File: config.mk
export PLATFORM = ihp-sg13g2
export DESIGN_NAME = hard_mem_1rw_d512_w64_req_adapter
export DESIGN_NICKNAME = d
export VERILOG_FILES = /design/src/rtl/hard_mem_1rw_d512_w64_req_adapter_pkg.sv /design/src/rtl/hard_mem_1rw_resp_fifo.sv /design/src/rtl/hard_mem_1rw_d512_w64_req_adapter.sv
export SDC_FILE = /design/constraint.sdc
export NUM_CORES = 1
export LEC_CHECK = 0
export BUFFER_PORTS_ARGS = -buffer_cell sg13g2_buf_4
export CAP_MARGIN = 10
export CORE_UTILIZATION = 50
export CTS_BUF_LIST = sg13g2_buf_16
export CTS_CLUSTER_SIZE = 7
export DETAILED_ROUTE_END_ITERATION = 8
export PLACE_DENSITY = 0.76
export RECOVER_POWER = 100
export SETUP_SLACK_MARGIN = 0.5
export SYNTH_ARGS = -nofsm -noshare
export SYNTH_HDL_FRONTEND = slang
export SYNTH_SLANG_ARGS = --single-unit
File: constraint.sdc
create_clock -name clk_i -period 2.3 [get_ports clk_i]
set_input_delay 0.46 -clock clk_i [delete_from_list [all_inputs] [get_ports clk_i]]
set_output_delay 0.46 -clock clk_i [all_outputs]
set_load 0.1 [all_outputs]
File: src/rtl/hard_mem_1rw_d512_w64_req_adapter_pkg.sv
// Shared defaults and request type for the 512x64 1RW memory request adapter.
package hard_mem_1rw_d512_w64_req_adapter_pkg;

  localparam int width_default_lp      = 64;
  localparam int els_default_lp        = 512;
  localparam int addr_width_default_lp = $clog2(els_default_lp);
  // Three entries cover the two-cycle request-to-response loop at one read per cycle.
  localparam int resp_els_default_lp   = 3;

  typedef struct packed {
    logic                             w;
    logic [addr_width_default_lp-1:0] addr;
    logic [width_default_lp-1:0]      data;
  } req_s;

endpackage

File: src/rtl/hard_mem_1rw_resp_fifo.sv
// Small 1r1w register FIFO holding captured read data until the consumer takes it.
// Pointers wrap modulo els_p so non-power-of-two depths work.
module hard_mem_1rw_resp_fifo
  import hard_mem_1rw_d512_w64_req_adapter_pkg::*;
#(
  parameter int width_p = width_default_lp,
  parameter int els_p   = resp_els_default_lp,
  localparam int ptr_w_lp = $clog2(els_p),
  localparam int cnt_w_lp = $clog2(els_p + 1)
) (
  input  logic                clk_i,
  input  logic                reset_i,
  input  logic                enq_v_i,
  input  logic [width_p-1:0]  enq_data_i,
  input  logic                deq_yumi_i,
  output logic                v_o,
  output logic [width_p-1:0]  data_o,
  output logic [cnt_w_lp-1:0] count_o
);

  localparam logic [ptr_w_lp-1:0] last_ptr_lp = ptr_w_lp'(els_p - 1);
  localparam logic [cnt_w_lp-1:0] full_cnt_lp = cnt_w_lp'(els_p);

  logic [width_p-1:0]  mem_r [els_p];
  logic [ptr_w_lp-1:0] rd_ptr_r;
  logic [ptr_w_lp-1:0] wr_ptr_r;
  logic [cnt_w_lp-1:0] count_r;
  logic                deq;

  function automatic logic [ptr_w_lp-1:0] ptr_inc(input logic [ptr_w_lp-1:0] p);
    return (p == last_ptr_lp) ? '0 : p + ptr_w_lp'(1);
  endfunction

  assign v_o     = (count_r != '0);
  assign data_o  = mem_r[rd_ptr_r];
  assign count_o = count_r;
  assign deq     = deq_yumi_i & v_o;

  // Storage; cleared on reset so data_o reads 0 while empty after reset.
  always_ff @(posedge clk_i) begin
    if (reset_i) begin
      for (int i = 0; i < els_p; i++) mem_r[i] <= '0;
    end else if (enq_v_i) begin
      mem_r[wr_ptr_r] <= enq_data_i;
    end
  end

  // Pointer and occupancy bookkeeping; enqueue+dequeue together leaves count unchanged.
  always_ff @(posedge clk_i) begin
    if (reset_i) begin
      rd_ptr_r <= '0;
      wr_ptr_r <= '0;
      count_r  <= '0;
    end else begin
      if (enq_v_i) wr_ptr_r <= ptr_inc(wr_ptr_r);
      if (deq)     rd_ptr_r <= ptr_inc(rd_ptr_r);
      case ({enq_v_i, deq})
        2'b10:   count_r <= count_r + cnt_w_lp'(1);
        2'b01:   count_r <= count_r - cnt_w_lp'(1);
        default: count_r <= count_r;
      endcase
    end
  end

  // Overflow guard: a push into a full FIFO is only legal alongside a pop.
  always_ff @(posedge clk_i) begin
    if (!reset_i) begin
      assert (!(enq_v_i && !deq && (count_r == full_cnt_lp)))
        else $error("resp_fifo overflow");
    end
  end

endmodule

File: src/rtl/hard_mem_1rw_d512_w64_req_adapter.sv
// Ready/valid front end for the 512x64 1RW hardened memory wrapper.
// Requests pass straight through to the wrapper pins; read data is captured the
// cycle after the access because the wrapper only holds data_o until the next access.
module hard_mem_1rw_d512_w64_req_adapter
  import hard_mem_1rw_d512_w64_req_adapter_pkg::*;
#(
  parameter int width_p    = width_default_lp,
  parameter int els_p      = els_default_lp,
  parameter int resp_els_p = resp_els_default_lp,
  localparam int addr_width_lp = $clog2(els_p)
) (
  input  logic                     clk_i,
  input  logic                     reset_i,
  input  logic                     v_i,
  input  logic                     w_i,
  input  logic [addr_width_lp-1:0] addr_i,
  input  logic [width_p-1:0]       data_i,
  output logic                     ready_o,
  output logic                     mem_v_o,
  output logic                     mem_w_o,
  output logic [addr_width_lp-1:0] mem_addr_o,
  output logic [width_p-1:0]       mem_data_o,
  input  logic [width_p-1:0]       mem_data_i,
  output logic                     v_o,
  output logic [width_p-1:0]       data_o,
  input  logic                     yumi_i
);

  localparam int cnt_w_lp = $clog2(resp_els_p + 1);
  localparam logic [cnt_w_lp-1:0] full_cnt_lp = cnt_w_lp'(resp_els_p);

  logic                inflight_r;
  logic [cnt_w_lp-1:0] count;
  logic [cnt_w_lp:0]   credit_used;

  // A slot is reserved for every read in the memory pipeline, so the FIFO can
  // never overflow even when the consumer stalls. Only registered state feeds ready_o.
  assign credit_used = {1'b0, count} + {{cnt_w_lp{1'b0}}, inflight_r};
  assign ready_o     = ~reset_i & (credit_used < {1'b0, full_cnt_lp});

  assign mem_v_o    = v_i & ready_o;
  assign mem_w_o    = w_i;
  assign mem_addr_o = addr_i;
  assign mem_data_o = data_i;

  // Tracks a read issued last cycle whose data is on mem_data_i now.
  always_ff @(posedge clk_i) begin
    if (reset_i) inflight_r <= 1'b0;
    else         inflight_r <= mem_v_o & ~mem_w_o;
  end

  hard_mem_1rw_resp_fifo #(
    .width_p (width_p),
    .els_p   (resp_els_p)
  ) resp_fifo (
    .clk_i      (clk_i),
    .reset_i    (reset_i),
    .enq_v_i    (inflight_r),
    .enq_data_i (mem_data_i),
    .deq_yumi_i (yumi_i),
    .v_o        (v_o),
    .data_o     (data_o),
    .count_o    (count)
  );

  // Protocol checks on the consumer handshake and on the credit scheme.
  always_ff @(posedge clk_i) begin
    if (!reset_i) begin
      assert (!(yumi_i && !v_o))
        else $error("yumi_i asserted with no valid response");
      assert (!(inflight_r && (count == full_cnt_lp)))
        else $error("read capture with response FIFO full");
    end
  end

endmodule
==> Flow_metrics.wiki, run 1 <==
{| class="wikitable"
! Metric !! Value
|-
| Syn Inst Count || roughly 1100
|-
| Core utilization of the finished layout || 62.12%
|-
| Sequential share of power || 55.3%
|-
| Pins over their slew limit || 0
|-
| DIE WIDTH || 253.9 µm
|-
| Pins over their fanout limit || 0
|-
| Global routing usage summed across all routing layers || 9.354%
|-
| Max-cap violations || 0
|-
| N_diodes || 0
|-
| Worst clock skew || 0.005072 ns
|-
| Max-slew headroom || 82.53%
|-
| Critical R2R Launch || inflight_r
|-
| Fillcell total || 2241
|-
| Bufs on Longest Clock Path || 3
|-
| Core Footprint || between 40000 and 50000 µm²
|-
| Detailed Routing Iterations Pass 1 || 5
|-
| Yosys warning total || 1
|-
| Gpl congestion || 0.5093
|-
| Number of cell rows || 57
|-
| Endpoint class of the critical path || primary output
|-
| Maximum clock frequency || 512.9 MHz
|-
| Startpoint kind of the worst setup timing path || register
|-
| Post-route fraction of the period consumed by the critical path || 84.77%
|-
| Initial core utilization || 50.93%
|-
| Overflow left after global routing || 0
|-
| TritonCTS clock tree || done
|-
| Final routed wirelength across all metal layers || approximately 46000 µm
|-
| Total negative slack for setup checks || 0 ns
|-
| Final hold violations || 0
|-
| Internal cell power || 9634 µW
|-
| DPL Wire Length || 35100 µm
|-
| Run status || finished clean
|-
| Arrival time reported for the critical path endpoint || between 1 and 1.5 ns
|-
| Total number of H-tree levels || 3
|-
| Combinational share of power || 5.1%
|-
| Unrepaired setup endpoints after global routing || false
|-
| Power density cells || 392.4 nW/µm²
|-
| Number of antenna violations at the first check in global routing || 0
|-
| Tapcell count || 0
|-
| Hold Startpoint || resp_fifo.mem_r[2][42]
|-
| Clock latency on the worst-skew pair || between 0.2 and 0.3 ns
|-
| Critical path class || register to primary output
|-
| Total leakage power || 1.313 µW
|-
| Final setup violating endpoints || 0
|-
| Switching power || around 1800 µW
|-
| Drt via density || 6.020
|-
| CTS root buf || buf_16
|-
| Worst slew pin tran || roughly 0.44 ns
|-
| Required time reported for the critical path endpoint || 1.84 ns
|-
| I/O Pins || approximately 280
|-
| Via count || 9325
|-
| Number of remaining DRC errors || 0
|-
| Max rail drop VDD || 6.796 mV
|-
| Vias in the first global route || 9972
|-
| Syn-to-layout area delta || 21.98%
|-
| Class of the worst hold path || register to register
|-
| Synth cell types || 26
|-
| Largest net degree at the start of global routing || 9
|-
| Vertical die dimension || 253.9 µm
|-
| Clock tree sinks || between 200 and 300
|-
| Net switching share of the total power || 15.99%
|-
| Cell area after synthesis || 23960 µm²
|-
| Post-route minimum period || 1.950 ns
|-
| Count of hold-fix buffers inserted at cts || 0
|-
| Number of violations reported at the end of detailed-routing iteration 0 || 524
|-
| Routed length per instance || 29.66 µm
|-
| Post-route antenna net violation count || 0
|-
| Die Footprint || 64480 µm²
|-
| Avg Inst Size Synth || 21.40 µm²
|-
| Clock share of power || 39.6%
|-
| Share of final-layout standard cells stronger than drive strength 1 || 11.30%
|-
| Sequential cell area fraction in the yosys report || 54.17%
|-
| Number of buffers created by CTS || 47
|-
| Number of port buffers || 136
|-
| Critical path peak fanout || 7
|-
| Clock transition at the registers of the reported paths || 0.02 ns
|-
| Global-route wire length before repair || around 70000 µm
|-
| # nets final || 1690
|-
| Flip-flop and latch count after synthesis || 265
|}
synthesized netlist by cell type:
cell type | count | share of area, %
nor2_1 | 3 | 0.091
inv_4 | 1 | 0.045
dfrbpq_1 | 265 | 54
nand4_1 | 1 | 0.045
nor4_1 | 1 | 0.045
nor2b_1 | 6 | 0.23
nand3_1 | 128 | 4.8
buf_1 | 111 | 3.4
o21ai_1 | 66 | 2.5
buf_2 | 25 | 0.95
inv_1 | 2 | 0.045
nand2_1 | 66 | 2.0
buf_8 | 10 | 0.98
tiehi | 1 | 0.030
and2_1 | 65 | 2.5
mux2_1 | 129 | 9.8
or3_1 | 1 | 0.053
nand3b_1 | 2 | 0.11
and4_1 | 1 | 0.061
nand2b_1 | 3 | 0.11
a21oi_1 | 134 | 5.1
buf_4 | 26 | 1.6
buf_16 | 6 | 1.1
and3_1 | 2 | 0.11
mux4_1 | 64 | 10
or2_1 | 1 | 0.038
flip-flops by register name (all words and copies together), names as in the netlist, named ones only:
signal,cells
inflight_r,1
resp_fifo.count_o,2
resp_fifo.mem_r,256
resp_fifo.rd_ptr_r,2
resp_fifo.wr_ptr_r,2
layout make-up:
| cell class | count | area, µm² | area share, % |
|---|---|---|---|
| timing repair buffer | 293 | 3039 | 10.40 |
| multi-input combinational | 673 | 9036 | 30.91 |
| clock buffer | 49 | 2223 | 7.604 |
| inverter | 3 | 21.77 | 0.07448 |
| tie | 265 | 1923 | 6.579 |
| sequential | 265 | 12980 | 44.42 |
| clock inverter | 1 | 5.443 | 0.01862 |
power by group through the flow:
| stage | sequential (µW) | clock (µW) | combinational (µW) |
|---|---|---|---|
| after global placement | 6390 | 0 | 584 |
| after detailed placement | 6390 | 0 | 591 |
| after global routing | 6340 | 4740 | 636 |
| after CTS | 6340 | 4570 | 596 |
| final | 6340 | 4540 | 590 |
| after floorplan | 6380 | 0 | 644 |
kinds of logic after synthesis:
| logic type | after synthesis | share of synthesized area [%] |
|---|---|---|
| buffers and inverters | 181 | 8.094 |
| multiplexers | 193 | 19.94 |
| AND/OR/NAND/NOR | 280 | 10.19 |
| other | 1 | 0.03028 |
| flip-flops | 265 | 54.17 |
| AO/OA/AOI/OAI | 200 | 7.571 |
critical path, cell delays in order (launching register included):
cell and delay [ns]:
dfrbpq_2 0.22, buf_8 0.10, buf_1 0.30, mux4_1 0.31, buf_1 0.30
repair_timing:
| item | 4_1_cts | 5_1_grt |
|---|---|---|
| setup buffers | 2 | 2 |
| endpoints found under the setup margin | 53 | 62 |
| cloned | 0 | 0 |
| resized for setup | 9 | 3 |
layout by cell type, fill, tap and decap left out, types with 6 or more instances in the layout:
| cell type | instances |
|---|---|
| nand3_1 | 128 |
| tiehi | 265 |
| buf_16 | 49 |
| buf_1 | 169 |
| a21oi_1 | 134 |
| buf_4 | 121 |
| o21ai_1 | 66 |
| mux2_1 | 129 |
| nor2b_1 | 6 |
| mux4_1 | 64 |
| nand2_1 | 66 |
| and2_1 | 65 |
| dfrbpq_1 | 264 |
metrics by stage:
| stage | area [µm²] | hold WS [ns] | cells | setup WS, ns | total power [µW] |
|---|---|---|---|---|---|
| after floorplan | 25880 | 0.2775 | 1384 | 0.6591 | 7022 |
| after global placement | 27130 | 0.2861 | 1495 | 0.6268 | 6971 |
| after detailed placement | 27130 | 0.2897 | 1495 | 0.5986 | 6979 |
| after CTS | 29410 | 0.2961 | 1547 | 0.5123 | 11500 |
| after global routing | 29230 | 0.3010 | 1549 | 0.2550 | 11720 |
| final | 29230 | 0.2962 | 1549 | 0.3503 | 11470 |
final timing paths:
check                           endpoint  slack [ns]  depth (start not counted)
setup / recovery              data_o[19]        0.35                          4
hold / removal    resp_fifo.mem_r[2][42]        0.30                          2
setup reg to reg  resp_fifo.mem_r[1][62]        0.59                          6
hold reg to reg   resp_fifo.mem_r[2][42]        0.30                          2
metal layers:
| metal | global-route usage (%) | vias to the layer above | wire, µm |
|---|---|---|---|
| Metal1 | - | 4811 | - |
| Metal2 | 23.55 | 4292 | 24710 |
| Metal3 | 14.54 | 218 | 19990 |
| Metal4 | 0.2823 | 4 | 1231 |
| Metal5 | 0 | - | 16 |
(Power assumes the default switching activity.)
==> inputs of run 2 (changes only) <==
==> constraint.sdc (replaced) <==
create_clock -name clk_i -period 1.8 [get_ports clk_i]
set_input_delay 0.36 -clock clk_i [delete_from_list [all_inputs] [get_ports clk_i]]
set_output_delay 0.36 -clock clk_i [all_outputs]
set_load 0.1 [all_outputs]
==> run 2 against run 1 <==
Compared with the run above: critical path depth unchanged; design area increased by 3.5%; total power increased by 28%; via count decreased by 1.1%; final cell count increased by 0.97%; first-iteration DRC count decreased by 7.8%; worst setup slack got worse by 0.15 ns; sequential share of layout area decreased by 1.5 points; clock power increased by 28%; worst hold slack got worse by 0.030 ns; sequential power increased by 28%; global-route usage about the same; critical path type unchanged.
==> Flow_metrics.wiki, run 2 (synthesis gave the netlist of run 1 again) <==
{| class="wikitable"
! Metric !! Value
|-
| Core Footprint || 47060 µm²
|-
| Switching power || 2346 µW
|-
| Max-cap violations || 0
|-
| Routed length per instance || about 29 µm
|-
| Post-route fraction of the period consumed by the critical path || 88.92%
|-
| Syn-to-layout area delta || 26.25%
|-
| Vias in the first global route || 9938
|-
| DIE WIDTH || 253.9 µm
|-
| Endpoint class of the critical path || primary output
|-
| Initial core utilization || 50.93%
|-
| Internal cell power || 12360 µW
|-
| Worst clock skew || 0.005108 ns
|-
| Max reg flops || 256
|-
| Net switching share of the total power || 15.95%
|-
| Most frequent cells in the layout || dfrbpq_1 (265), tiehi (265), a21oi_1 (134), buf_1 (131), mux2_1 (129)
|-
| Critical path peak fanout || 4
|-
| Max-slew headroom || 82.24%
|-
| Unrepaired setup endpoints after global routing || true
|-
| Metal4 WL post-DR || a little under 900 µm
|-
| Number of antenna violations at the first check in global routing || 0
|-
| Combinational share of power || 5.6%
|-
| Max rail drop VDD || about 8.5 mV
|-
| Fillcell total || ~2200
|-
| Startpoint kind of the worst setup timing path || register
|-
| Power density cells || 486.3 nW/µm²
|-
| Number of cell rows || 57
|-
| Final hold violations || 0
|-
| Critical path class || register to primary output
|-
| Clock share of power || 39.3%
|-
| Arrival time reported for the critical path endpoint || 1.24 ns
|-
| Drt via density || 5.897
|-
| Via count || around 9200
|-
| Tapcell count || 0
|-
| Required time reported for the critical path endpoint || between 1 and 1.5 ns
|-
| Wire length on Metal2 || 24870 µm
|-
| Global-route wire length before repair || between 70000 and 80000 µm
|-
| Hold Startpoint || w_i
|-
| Overflow left after global routing || 0
|-
| Total negative slack for setup checks || 0 ns
|-
| Sequential share of power || 55.1%
|-
| Gpl congestion || 0.5035
|-
| # nets final || 1705
|-
| Number of buffers created by CTS || 47
|-
| Global routing usage summed across all routing layers || about a tenth
|-
| Number of remaining DRC errors || 0
|-
| Largest net degree at the start of global routing || 9
|-
| Vertical die dimension || around 250 µm
|-
| Run status || finished clean
|-
| Final routed wirelength across all metal layers || 46140 µm
|-
| Clock latency on the worst-skew pair || 0.26 ns
|-
| Pins over their fanout limit || 0
|-
| Total number of H-tree levels || 3
|-
| Bufs on Longest Clock Path || 3
|-
| Critical R2R Launch || inflight_r
|-
| Clock tree sinks || 265
|-
| Final setup violating endpoints || 0
|-
| Worst slew pin tran || 0.4452 ns
|-
| I/O Pins || ~280
|-
| Class of the worst hold path || input port to register
|-
| Post-route antenna net violation count || 0
|-
| Clock transition at the registers of the reported paths || roughly 0.020 ns
|-
| Post-route minimum period || 1.601 ns
|-
| DPL Wire Length || 34710 µm
|-
| N_diodes || 0
|-
| TritonCTS clock tree || done
|-
| Metal3 wire len || 20380 µm
|-
| Total leakage power || 1.285 µW
|-
| CTS root buf || buf_16
|-
| Number of port buffers || 136
|-
| Detailed Routing Iterations Pass 1 || 4
|-
| Overall power after layout || 14710 µW
|-
| Number of violations reported at the end of detailed-routing iteration 0 || 483
|-
| Register with the most flip-flops || resp_fifo.mem_r
|-
| Die Footprint || between 60000 and 70000 µm²
|-
| Maximum clock frequency || 624.8 MHz
|-
| Pins over their slew limit || 0
|-
| Core utilization of the finished layout || 64.30%
|-
| Share of final-layout standard cells stronger than drive strength 1 || 14.51%
|}
[run 2: cell count changes in the layout (fill, tap and decap cells not counted), moves of 9 or more]
cell | previous run | this run
buf_4 | 121 | 73
buf_2 | 1 | 41
buf_16 | 49 | 58
buf_1 | 169 | 131
buf_8 | 2 | 54
[run 2: repair_timing]
| action | CTS | global route |
|---|---|---|
| pin swaps | 3 | 1 |
| resized for setup | 101 | 38 |
| setup buffers | 10 | 3 |
| hold buffers | 0 | 0 |
| setup endpoints to repair | 100 | 242 |
[run 2: layout make-up]
cell class	count	area [µm²]	area share, %
multi-input combinational	673	9041	29.88
sequential	265	12980	42.91
tie	265	1923	6.357
clock inverter	1	5.443	0.01799
timing repair buffer	308	4064	13.43
clock buffer	49	2223	7.346
inverter	3	16.33	0.05397
[run 2: layer usage]
metal | share of wire [%] | vias to the layer above | GRT usage (%)
Metal2 | 54 | 4204 | 23.27
Metal4 | 1.9 | 0 | 0.1210
Metal3 | 44 | 170 | 14.80
Metal5 | 0 | - | 0
Metal1 | - | 4849 | -
[run 2: through the flow]
stage / worst slack [ns] / std cells / cell area [µm²] / hold WS [ns]
2_1_floorplan: 0.4279 / 1384 / 25880 / 0.2775
6_report: 0.1995 / 1564 / 30260 / 0.2658
3_3_place_gp: 0.3034 / 1501 / 27280 / 0.2865
3_5_place_dp: 0.2562 / 1501 / 27280 / 0.2928
4_1_cts: 0.2688 / 1561 / 30470 / 0.2327
5_1_grt: 0.1098 / 1564 / 30260 / 0.2313
[run 2: worst paths after layout]
| check | to | slack [ns] | cells after the start |
|---|---|---|---|
| worst min-delay path | inflight_r | 0.27 | 2 |
| worst max register to register | resp_fifo.mem_r[2][35] | 0.30 | 7 |
| worst max-delay path | data_o[43] | 0.20 | 4 |
| worst min register to register | resp_fifo.mem_r[2][56] | 0.30 | 2 |
[run 2: critical path: stages, from the launching register on]
cell,delay (ns)
dfrbpq_1,0.31
buf_1,0.15
buf_8,0.09
mux4_1,0.23
buf_2,0.20
[run 2: power groups by stage]
stage               registers, µW  logic, µW  clock network, µW
finish                       8100        819               5790
floorplan                    8150        823                  0
global placement             8160        750                  0
detailed placement           8160        758                  0
global route                 8110        875               6050
CTS                          8100        834               5830
==> inputs of run 3 (changes only) <==
--- a/config.mk
+++ b/config.mk
@@ -7,11 +7,10 @@
 export LEC_CHECK = 0
 export BUFFER_PORTS_ARGS = -buffer_cell sg13g2_buf_4
 export CAP_MARGIN = 10
-export CORE_UTILIZATION = 50
+export CORE_UTILIZATION = 40
 export CTS_BUF_LIST = sg13g2_buf_16
 export CTS_CLUSTER_SIZE = 7
 export DETAILED_ROUTE_END_ITERATION = 8
-export PLACE_DENSITY = 0.76
 export RECOVER_POWER = 100
 export SETUP_SLACK_MARGIN = 0.5
 export SYNTH_ARGS = -nofsm -noshare
==> run 3 against run 2 <==
Compared with the run above: via count shrank 0.59%; final cell count rose by 0.58%; die area grew 21%; first-iteration DRC count is 18% lower; register-to-register slack lost 0.07 ns; sequential power is essentially flat; clock power is essentially flat; sequential share of layout area rose by 0.41 points; design area down 0.92%; highest routed layer unchanged; maximum frequency down 0.15%; global-route usage is 1.5 points lower; total power about the same; largest cell class unchanged.
==> Flow_metrics.wiki, run 3 (synthesis gave the netlist of run 1 again) <==
{| class="wikitable"
! Metric !! Value
|-
| Run status || finished clean
|-
| Initial core utilization || 40.55%
|-
| Post-route antenna net violation count || 0
|-
| Critical path class || register to primary output
|-
| Internal cell power || roughly 12000 µW
|-
| Endpoint class of the critical path || primary output
|-
| Max-slew headroom || 80.98%
|-
| Core Footprint || 59110 µm²
|-
| Total leakage power || 2.028 µW
|-
| DIE WIDTH || 279.8 µm
|-
| Syn-to-layout area delta || 25.09%
|-
| Number of violations reported at the end of detailed-routing iteration 0 || 397
|-
| Post-route minimum period || 1.603 ns
|-
| Drt via density || 5.829
|-
| Number of antenna violations at the first check in global routing || 0
|-
| Global routing usage summed across all routing layers || 7.850%
|-
| Pins over their fanout limit || 0
|-
| Most frequent cells in the layout || tiehi (265), dfrbpq_1 (263), buf_1 (147), a21oi_1 (134), mux2_1 (129)
|-
| Number of placed instances, taps included || between 1500 and 2000
|-
| Number of cell rows || 64
|-
| Clock share of power || 39.5%
|-
| Clock transition at the registers of the reported paths || 0.03 ns
|-
| Sequential share of power || 55.1%
|-
| I/O Pins || about 280
|-
| Core utilization of the finished layout || between 50% and 60%
|-
| Switching power || ~2400 µW
|-
| Worst hold path stage count || 2
|-
| Final routed wirelength across all metal layers || approximately 47000 µm
|-
| Max-cap violations || 0
|-
| Arrival time reported for the critical path endpoint || roughly 1.2 ns
|-
| Vertical die dimension || 279.8 µm
|-
| Register with the most flip-flops || resp_fifo.mem_r
|-
| Detailed Routing Iterations Pass 1 || 6
|-
| Overall power after layout || about 15000 µW
|-
| Routed length per instance || 29.98 µm
|-
| Share of final-layout standard cells stronger than drive strength 1 || 14.05%
|-
| Unrepaired setup endpoints after global routing || true
|-
| Leading cell type in the layout, fill and taps excluded || tiehi
|-
| Total number of H-tree levels || 3
|-
| Global-route wire length before repair || 71900 µm
|-
| Worst slew pin tran || 0.4770 ns
|-
| Power density cells || 491.0 nW/µm²
|-
| Startpoint kind of the worst setup timing path || register
|-
| Metal4 WL post-DR || 672 µm
|-
| DPL Wire Length || 35440 µm
|-
| Multi-input gate area in the final layout || 9036 µm²
|-
| Maximum clock frequency || 623.8 MHz
|-
| N_diodes || 0
|-
| Bufs on Longest Clock Path || 3
|-
| Tapcell count || 0
|-
| Post-route fraction of the period consumed by the critical path || 89.05%
|-
| Class of the worst hold path || input port to register
|-
| Wire length on Metal2 || 25070 µm
|-
| Max reg flops || 256
|-
| Pins over their slew limit || 0
|-
| Gpl congestion || 0.4948
|-
| Vias in the first global route || 9927
|-
| Seq. cell area || ~13000 µm²
|-
| Number of port buffers || ~140
|-
| Non-filler cells, final || 1573
|-
| Number of buffers created by CTS || 47
|-
| Clock latency on the worst-skew pair || between 0.2 and 0.3 ns
|-
| Critical path peak fanout || 8
|-
| Max rail drop VDD || 8.628 mV
|-
| TritonCTS clock tree || done
|-
| Cells on worst reg2reg path || 5
|-
| CTS root buf || buf_16
|-
| # nets final || between 1500 and 2000
|-
| Net switching share of the total power || around 16%
|-
| Combinational share of power || 5.4%
|-
| Total negative slack for setup checks || 0 ns
|-
| Clock tree sinks || 265
|-
| Worst clock skew || 0.005964 ns
|-
| Fillcell total || 3229
|-
| Number of remaining DRC errors || 0
|-
| Final setup violating endpoints || 0
|-
| Required time reported for the critical path endpoint || 1.44 ns
|-
| Die Footprint || roughly 78000 µm²
|-
| Via count || 9169
|-
| Largest net degree at the start of global routing || 9
|-
| Final hold violations || 0
|-
| Overflow left after global routing || 0
|-
| Metal3 wire len || about 21000 µm
|}
run 3: area by class of cell:
class,count,share of cell area (%)
multi-input cells,673,30.14
clock inverters,1,0.01816
inverters,3,0.05447
clock buffers,49,7.414
tie cells,265,6.416
repair buffers,317,12.64
flip-flops and latches,265,43.32
run 3: power by group through the flow:
stage	sequential [µW]	combinational, µW	clock [µW]
global route	8100	855	6100
floorplan	8150	823	0
CTS	8100	845	5890
detailed placement	8160	768	0
global placement	8160	763	0
finish	8100	794	5820
run 3: worst max-delay path, cell delays in order (launching register included):
cell	delay, ns
dfrbpq_2	0.21
buf_16	0.11
buf_2	0.22
mux4_1	0.32
buf_8	0.13
run 3: repair_timing:
action,CTS,global route
gates resized for setup,133,22
hold buffers,0,0
pin swaps,3,2
setup buffers,6,5
endpoints found under the setup margin,229,125
run 3: through the flow:
stage               setup slack (ns)  cell area [µm²]  hold slack [ns]
finish                        0.1970            29980           0.2416
global route                  0.1389            29980           0.2128
CTS                           0.3066            30600           0.2068
detailed placement            0.2872            27320           0.2913
global placement              0.3404            27320           0.2859
floorplan                     0.4279            25880           0.2775
run 3: final timing paths:
path	from	to	slack, ns
setup / recovery	register	data_o[44]	0.20
hold / removal	w_i	inflight_r	0.24
setup reg to reg	resp_fifo.wr_ptr_r[1]	resp_fifo.mem_r[3][26]	0.23
hold reg to reg	resp_fifo.mem_r[2][14]	resp_fifo.mem_r[2][14]	0.29
run 3: per-layer routing:
metal	part of all wire [%]	track usage (%)	vias to the layer above
Metal5	0	0	-
Metal4	1.4	0.3077	0
Metal3	45	13.02	95
Metal2	53	18.60	4214
Metal1	-	-	4860
